<file path="src/rtl/quotient_collector.sv">
// quotient_collector: show-ahead FIFO that collects quotients from a pipelined divider.
// Ports:
//   clock      - rising-edge clock for all state
//   reset_n    - asynchronous active-low reset
//   q_in       - quotient from the divider, valid when q_valid=1
//   q_valid    - divider result strobe
//   clear      - synchronous flush of contents and flags, overrides write/pop
//   dout       - oldest stored quotient (0 while empty)
//   dout_valid - FIFO is non-empty
//   dout_ready - consumer accepts dout this cycle
//   count      - occupancy 0..DEPTH
//   overflow   - sticky, set when a quotient was dropped on a full FIFO
//   total      - accepted writes since reset/clear, saturating at 65535
module quotient_collector #(
  parameter int WIDTH = 8,
  parameter int DEPTH = 8
) (
  input  logic                     clock,
  input  logic                     reset_n,
  input  logic [WIDTH-1:0]         q_in,
  input  logic                     q_valid,
  input  logic                     clear,
  output logic [WIDTH-1:0]         dout,
  output logic                     dout_valid,
  input  logic                     dout_ready,
  output logic [$clog2(DEPTH):0]   count,
  output logic                     overflow,
  output logic [15:0]              total
);
  localparam int AW = $clog2(DEPTH);
  localparam logic [AW:0] full_cnt = (AW+1)'(DEPTH);
  logic [WIDTH-1:0] mem [DEPTH];
  logic [AW-1:0] rd_ptr, wr_ptr;
  logic full, pop, push;
  assign full       = count == full_cnt;
  assign dout_valid = count != '0;
  assign pop        = dout_valid & dout_ready;
  // a pop on the same edge frees the slot, so a full FIFO can still accept
  assign push       = q_valid & (~full | pop);
  assign dout       = dout_valid ? mem[rd_ptr] : '0;
  always_ff @(posedge clock or negedge reset_n) begin
    if (!reset_n) begin
      rd_ptr   <= '0;
      wr_ptr   <= '0;
      count    <= '0;
      overflow <= 1'b0;
      total    <= '0;
    end else if (clear) begin
      rd_ptr   <= '0;
      wr_ptr   <= '0;
      count    <= '0;
      overflow <= 1'b0;
      total    <= '0;
    end else begin
      if (push) wr_ptr <= wr_ptr + 1'b1;
      if (pop) rd_ptr <= rd_ptr + 1'b1;
      count    <= (push && !pop) ? count + 1'b1 : (pop && !push) ? count - 1'b1 : count;
      overflow <= overflow | (q_valid & full & ~pop);
      if (push && total != 16'hFFFF) total <= total + 1'b1;
    end
  end
  // storage is deliberately left unreset; dout is masked while empty
  always_ff @(posedge clock) begin
    if (push && !clear) mem[wr_ptr] <= q_in;
  end
endmodule

</file>
<file path="config.mk">
export PLATFORM = ihp-sg13g2
export DESIGN_NAME = quotient_collector
export DESIGN_NICKNAME = d
export VERILOG_FILES = /design/src/rtl/quotient_collector.sv
export SDC_FILE = /design/constraint.sdc
export NUM_CORES = 1
export LEC_CHECK = 0
export BUFFER_PORTS_ARGS = -buffer_cell sg13g2_buf_2
export CAP_MARGIN = 15
export CORE_MARGIN = 24
export CORE_UTILIZATION = 37
export DETAILED_ROUTE_END_ITERATION = 8
export SYNTH_ARGS = -nofsm -noshare
export SYNTH_HDL_FRONTEND = slang
export SYNTH_SLANG_ARGS = --single-unit
export TNS_END_PERCENT = 10
</file>
<file path="constraint.sdc">
create_clock -name clock -period 2.62 [get_ports clock]
set_input_delay 0.262 -clock clock [delete_from_list [all_inputs] [get_ports clock]]
set_output_delay 0.262 -clock clock [all_outputs]
set_load 0.05 [all_outputs]
</file>
==> results of run 1 <==
==> logic make-up after synthesis <==
group / after synthesis / synth area share, %
AND/OR/NAND/NOR: 113 / 12.8
flip-flops: 91 / 52.3
multiplexers: 82 / 21.2
buffers and inverters: 47 / 7.83
AO/OA/AOI/OAI: 32 / 3.81
XOR/XNOR: 12 / 2.04
other: 1 / 0.0851
==> cell usage after synthesis (all sizes together), types with 3 or more instances <==
master and instances:
nor2b 7, nand3 13, mux2 66, o21ai 4, xnor2 7, dfrbpq 91, a21oi 20, nor2 27
and2 8, buf 39, nand4 4, inv 8, a21o 4, mux4 16, nand2b 11, nor3 9
and3 3, nand2 16, nor4 9, xor2 5
==> sequential cells by signal, indices dropped and copies added, names as in the netlist <==
register / flops
wr_ptr: 3
mem: 64
overflow: 1
rd_ptr: 3
count: 4
total: 16
==> power by group <==
group          switching, uW  internal [uW]
sequential               101           2200
clock                    423            919
combinational            539            491
==> final cells by class <==
cell class,instances,share of cell area (%)
clock inverter,5,0.281
clock buffer,17,7.75
tie,64,4.80
sequential,91,46.1
multi-input combinational,239,35.1
inverter,8,0.507
timing repair buffer,62,5.44
==> through the flow <==
step / setup slack (ps) / cell area, sq um / util [%]
finish: 816 / 9670 / 43.2
global route: 642 / 9670 / 43.2
CTS: 705 / 9670 / 43.2
detailed placement: 893 / 8890 / 39.8
global placement: 900 / 8890 / 39.8
floorplan: 1250 / 8990 / -
==> layer usage <==
layer | vias up | global-route usage [%] | part of all wire (%)
Metal1 | 1568 | - | -
Metal2 | 1326 | 11.4 | 50
Metal4 | 4 | 0.223 | 2.2
Metal5 | - | 0 | 0.057
Metal3 | 49 | 8.49 | 48
==> path summary, 6_finish.rpt <==
kind	from	endpoint	slack [ps]	cells after the start
setup / recovery	rd_ptr[0]	dout[6]	820	5
hold / removal	reset_n	total[1]	210	1
setup reg to reg	count[3]	mem[5][3]	980	5
hold reg to reg	overflow	overflow	290	2
max in group asynchronous	reset_n	count[1]	2090	2
min in group clock	q_in[4]	mem[1][4]	220	2
==> metrics.json, run 1 <==
{
  "metal3_routed_wl_microns": 6730,
  "numCtsBuffers": 17,
  "drt_pre_antenna_iters": 4,
  "fillCellCount": 1303,
  "finalPower_uw": 4680,
  "detail_route.drc_violations": 0,
  "synth_cell_type_count": 38,
  "num_antenna_cells": 0,
  "detail_route.wirelength.metal2_microns": 6920,
  "dieWidth_microns": 200,
  "drv_fanout": 1,
  "skew_ps": 3.48,
  "finalHoldWorstSlack_ps": 210,
  "postCtsSetupRepairBufs": 0,
  "insertion_delay_ps": 300,
  "post-synth-top-area-cell": "dfrbpq_1",
  "tap_cells": 0,
  "violations": "max-fanout violations",
  "floorplan.rows": 39,
  "vias_in_the_first_global_route": 3204,
  "effective_utilization_at_floorplan_pct": 38.1,
  "worst_hold_path_type": "input pin to asynchronous set/reset pin",
  "drt-initial-drc-count": 122,
  "post-route-min-period_ps": 1800,
  "fin_setup_tns_ps": 0,
  "cts_resized": 0,
  "mostFrequentLayoutCell": "dfrbpq_1",
  "wl_metal4_microns": 307,
  "synth_top_area_share_pct": 52.3,
  "fraction_of_layout_cells_with_a_size_suffix_above_1_pct": 14.8,
  "synth_cells": 378,
  "clock_sinks": 91,
  "timing.max_cap.violations": 0,
  "hpwlAfterDp_microns": 10100,
  "synth.cell_area_sq_um": 8530,
  "fin_crit_sh_pct": 68.9,
  "synth.yosys.seq_area_share_pct": 52.3,
  "leakage_power_uw": 0.850,
  "synthTopCellsByArea": "dfrbpq_1, mux2_1, mux4_1",
  "portBuffers": 42,
  "ioPinCount": 43,
  "most-common-layout-cells": "dfrbpq_1, mux2_1, tiehi",
  "timing.critical_path.cells": "buf_1 > mux4_1 > nand2b_1 > a21oi_1 > buf_2",
  "globalRouteTotalUtil_pct": 4.94,
  "tritoncts": "done",
  "max_freq_ghz": 0.554,
  "detail_route.vias_per_cell": 6.06,
  "critical_path.top_delay_family": "buffers and inverters",
  "cts.clk_slew.worst_paths_ps": 30,
  "tightest_slew_ps": 626,
  "antenna_left": 0,
  "unrepaired_setup_endpoints_after_global_routing": "false",
  "critPathRequiredTime_ps": 2360,
  "slew_violations": 0,
  "critical_path_class": "register to primary output",
  "timing.critical_path.arrival_ps": 1540,
  "cts_max_path_buffers": 2,
  "crit_path_max_incr_delay_ps": 380,
  "sum_of_buffers_and_inverters_on_the_critical_path": 2,
  "ys_seq_elements": 91,
  "final_cells": 486,
  "count_of_final_setup_violators": 0,
  "power_density_nw_per_um2": 484,
  "startpoint_type": "register",
  "timing.slew.headroom_pct": 75.0,
  "cts.htree.levels": 4,
  "grt_antenna_before_repair": 0,
  "status": "finished, violations left",
  "finish.net_count": 496,
  "global_route_wire_length_before_repair_microns": 22000,
  "crit_path_end_kind": "primary output",
  "ys.flop_type": "dfrbpq_1",
  "cts_root_buffer": "buf_8",
  "cts_hold_buffers": 0,
  "area_growth_syn_to_layout_pct": 13.4,
  "finalHoldViolations": 0,
  "die_h_microns": 200,
  "overflow": 0,
  "worst-path-max-fanout": 8,
  "syn_avg_cell_area_sq_um": 22.6,
  "cp_slowest_cell": "buf_1",
  "wl_microns": 14000,
  "detail_route.wl_per_cell_microns": 28.7,
  "final-seq-area_sq_um": 4460,
  "worst_vdd_ir_uv": 3910,
  "gpl.final_weighted_congestion": 0.499,
  "ys_warnings": 1,
  "vias": 2947,
  "dp.cells": 464,
  "multiInputGateArea_sq_um": 3400,
  "coreArea_sq_um": 22400,
  "grt_max_degree": 17,
  "floorplan.die_area_sq_um": 39900
}
(Power assumes the default switching activity.)
==> run 2, diff against run 1 <==
Clock period 2.62 ns to 1.77 ns, I/O delays scaled along.
==> metrics.json, run 2 (synthesis results as in run 1) <==
{
  "status": "finished, violations left",
  "violations": "max-fanout violations",
  "effective_utilization_at_floorplan": {"value": 38.1, "unit": "%", "change": "unchanged"},
  "vias_in_the_first_global_route": {"value": 3153, "change": "-1.6%"},
  "detail_route.drc_violations": {"value": 0, "change": "unchanged"},
  "logic_depth_of_the_worst_register_to_register_path": {"value": 5, "change": "unchanged"},
  "startpoint_type": "register",
  "metal2_usage": {"value": 11.0, "unit": "%", "change": "-0.36 points"},
  "ioPinCount": {"value": 43, "change": "unchanged"},
  "source_of_the_worst_register_to_register_timing_path": "count[3]",
  "hpwlAfterDp": {"value": 10400, "unit": "microns", "change": "+2.9%"},
  "wl": {"value": 14000, "unit": "microns", "change": "+0.10%"},
  "timing.critical_path.arrival": {"value": 1450, "unit": "ps", "change": "-90 ps"},
  "post-route-min-period_ps": 1630,
  "final_cells": {"value": 489, "change": "+0.62%"},
  "max_freq_ghz": 0.614,
  "postLayoutCellArea": {"value": 9730, "unit": "sq um", "change": "+0.58%"},
  "drv_fanout": {"value": 1, "change": "unchanged"},
  "fin_setup_tns": {"value": 0, "unit": "ps", "change": "unchanged"},
  "gpl.final_weighted_congestion": {"value": 0.496, "change": "-0.70%"},
  "fin_crit_sh_pct": 92.0,
  "reg.largest.list": "mem: 64 flops, total: 16 flops, count: 4 flops",
  "dpl-instance-area": {"value": 8950, "unit": "sq um", "change": "+0.63%"},
  "global_route_wire_length_before_repair": {"value": 21700, "unit": "microns", "change": "-1.2%"},
  "coreArea": {"value": 22400, "unit": "sq um", "change": "unchanged"},
  "skew": {"value": 5.82, "unit": "ps", "change": "+2.34 ps"},
  "most-common-layout-cells": "dfrbpq_1, mux2_1, tiehi",
  "dieWidth": {"value": 200, "unit": "microns", "change": "unchanged"},
  "num_antenna_cells": {"value": 0, "change": "unchanged"},
  "count_of_final_setup_violators": {"value": 0, "change": "unchanged"},
  "cts_root_buffer": "buf_8",
  "critPathRequiredTime": {"value": 1590, "unit": "ps", "change": "-770 ps"},
  "fillCellCount": {"value": 1297, "change": "-0.46%"},
  "clock_sinks": {"value": 91, "change": "unchanged"},
  "postCtsSetupRepairBufs": {"value": 0, "change": "unchanged"},
  "portBuffers": {"value": 42, "change": "unchanged"},
  "tap_cells": {"value": 0, "change": "unchanged"},
  "worstReg2RegEnd": "mem[7][4]",
  "fraction_of_layout_cells_with_a_size_suffix_above_1": {"value": 15.3, "unit": "%", "change": "+0.52 points"},
  "floorplan.rows": {"value": 39, "change": "unchanged"},
  "rrSetupSlack": {"value": 190, "unit": "ps", "change": "-790 ps"},
  "floorplan.die_area": {"value": 39900, "unit": "sq um", "change": "unchanged"},
  "cts_hold_buffers": {"value": 0, "change": "unchanged"},
  "detail_route.wl_per_cell": {"value": 28.6, "unit": "microns", "change": "-0.51%"},
  "critical_path_class": "register to primary output",
  "worst_vdd_ir": {"value": 5610, "unit": "uV", "change": "+44%"},
  "globalRouteTotalUtil": {"value": 4.86, "unit": "%", "change": "-0.083 points"},
  "worst-path-max-fanout": {"value": 8, "change": "unchanged"},
  "die_h": {"value": 200, "unit": "microns", "change": "unchanged"},
  "mostFrequentLayoutCell": "dfrbpq_1",
  "drt_pre_antenna_iters": {"value": 4, "change": "unchanged"},
  "antenna_left": {"value": 0, "change": "unchanged"},
  "cts.clk_slew.worst_paths": {"value": 30, "unit": "ps", "change": "about the same"},
  "crit_path_end_kind": "primary output",
  "grt.metal3_usage": {"value": 8.64, "unit": "%", "change": "+0.16 points"},
  "metal4_usage": {"value": 0, "unit": "%", "change": "-0.22 points"},
  "slew_violations": {"value": 0, "change": "unchanged"},
  "area_growth_syn_to_layout_pct": 14.0,
  "overflow": {"value": 0, "change": "unchanged"},
  "timing.max_cap.violations": {"value": 0, "change": "unchanged"},
  "cts.htree.levels": {"value": 4, "change": "unchanged"},
  "timing.slew.headroom": {"value": 78.7, "unit": "%", "change": "+3.7 points"},
  "leakage_power": {"value": 0.850, "unit": "uW", "change": "about the same"},
  "cts_resized": {"value": 0, "change": "unchanged"},
  "cts_max_path_buffers": {"value": 2, "change": "unchanged"},
  "globalRoute.busiestLayer": "Metal2",
  "insertion_delay": {"value": 300, "unit": "ps", "change": "about the same"},
  "worst_hold_path_type": "input pin to asynchronous set/reset pin",
  "finish.net_count": {"value": 499, "change": "+0.60%"},
  "max_flop_register": "mem",
  "power_density": {"value": 714, "unit": "nW/um^2", "change": "+48%"},
  "tritoncts": "done",
  "tightest_slew": {"value": 534, "unit": "ps", "change": "-91.8 ps"},
  "finalHoldViolations": {"value": 0, "change": "unchanged"},
  "grt_antenna_before_repair": {"value": 0, "change": "unchanged"},
  "detail_route.vias_per_cell": {"value": 6.12, "change": "+0.97%"},
  "drt-initial-drc-count": {"value": 101, "change": "-17%"},
  "grt_max_degree": {"value": 17, "change": "unchanged"},
  "vias": {"value": 2994, "change": "+1.6%"},
  "largest_register_ffs": {"value": 64, "change": "unchanged"},
  "dp.cells": {"value": 467, "change": "+0.65%"},
  "unrepaired_setup_endpoints_after_global_routing": "false",
  "numCtsBuffers": {"value": 17, "change": "unchanged"}
}
[run 2: layout make-up]
class	count	area (sq um)	share of cell area [%]
inverter	8	49.0	0.504
multi-input combinational	239	3400	34.9
sequential	91	4460	45.8
clock buffer	17	749	7.70
tie	64	464	4.78
clock inverter	5	27.2	0.280
timing repair buffer	65	582	5.99
[run 2: report_power, final]
group / switching (uW) / internal [uW]
logic: 803 / 726
registers: 158 / 3260
clock network: 635 / 1360
total: 1600 / 5350
[run 2: metal layers]
layer / up-vias / wire length (microns)
Metal1: 1577 / -
Metal2: 1387 / 6990
Metal3: 28 / 6850
Metal4: 2 / 107
Metal5: - / 27
[run 2: worst max-delay path, stage by stage, from the launching register on]
cell and delay [ps]:
dfrbpq_1 220, buf_1 320, mux4_1 250, nand2_1 70, a21oi_1 120, buf_2 180
[run 2: worst max path at each step]
| stage | slack [ps] | from | depth (start not counted) | to |
|---|---|---|---|---|
| after floorplan | 450 | count[2] | 8 | mem[3][0] |
| after global placement | 250 | count[3] | 5 | mem[7][7] |
| after detailed placement | 180 | count[3] | 5 | mem[1][3] |
| after CTS | 120 | rd_ptr[0] | 5 | dout[2] |
| after global routing | 7 | count[3] | 5 | mem[1][3] |
| final | 140 | rd_ptr[0] | 5 | dout[2] |
[run 2: stage by stage]
stage | hold WS [ps] | setup WS, ps | total power, uW | utilization [%]
2_1_floorplan | 274 | 449 | 4750 | -
3_3_place_gp | 280 | 249 | 4970 | 40.0
3_5_place_dp | 283 | 176 | 4990 | 40.0
4_1_cts | 83.3 | 124 | 7000 | 43.5
5_1_grt | 75.9 | 6.67 | 7200 | 43.5
6_report | 104 | 141 | 6940 | 43.5
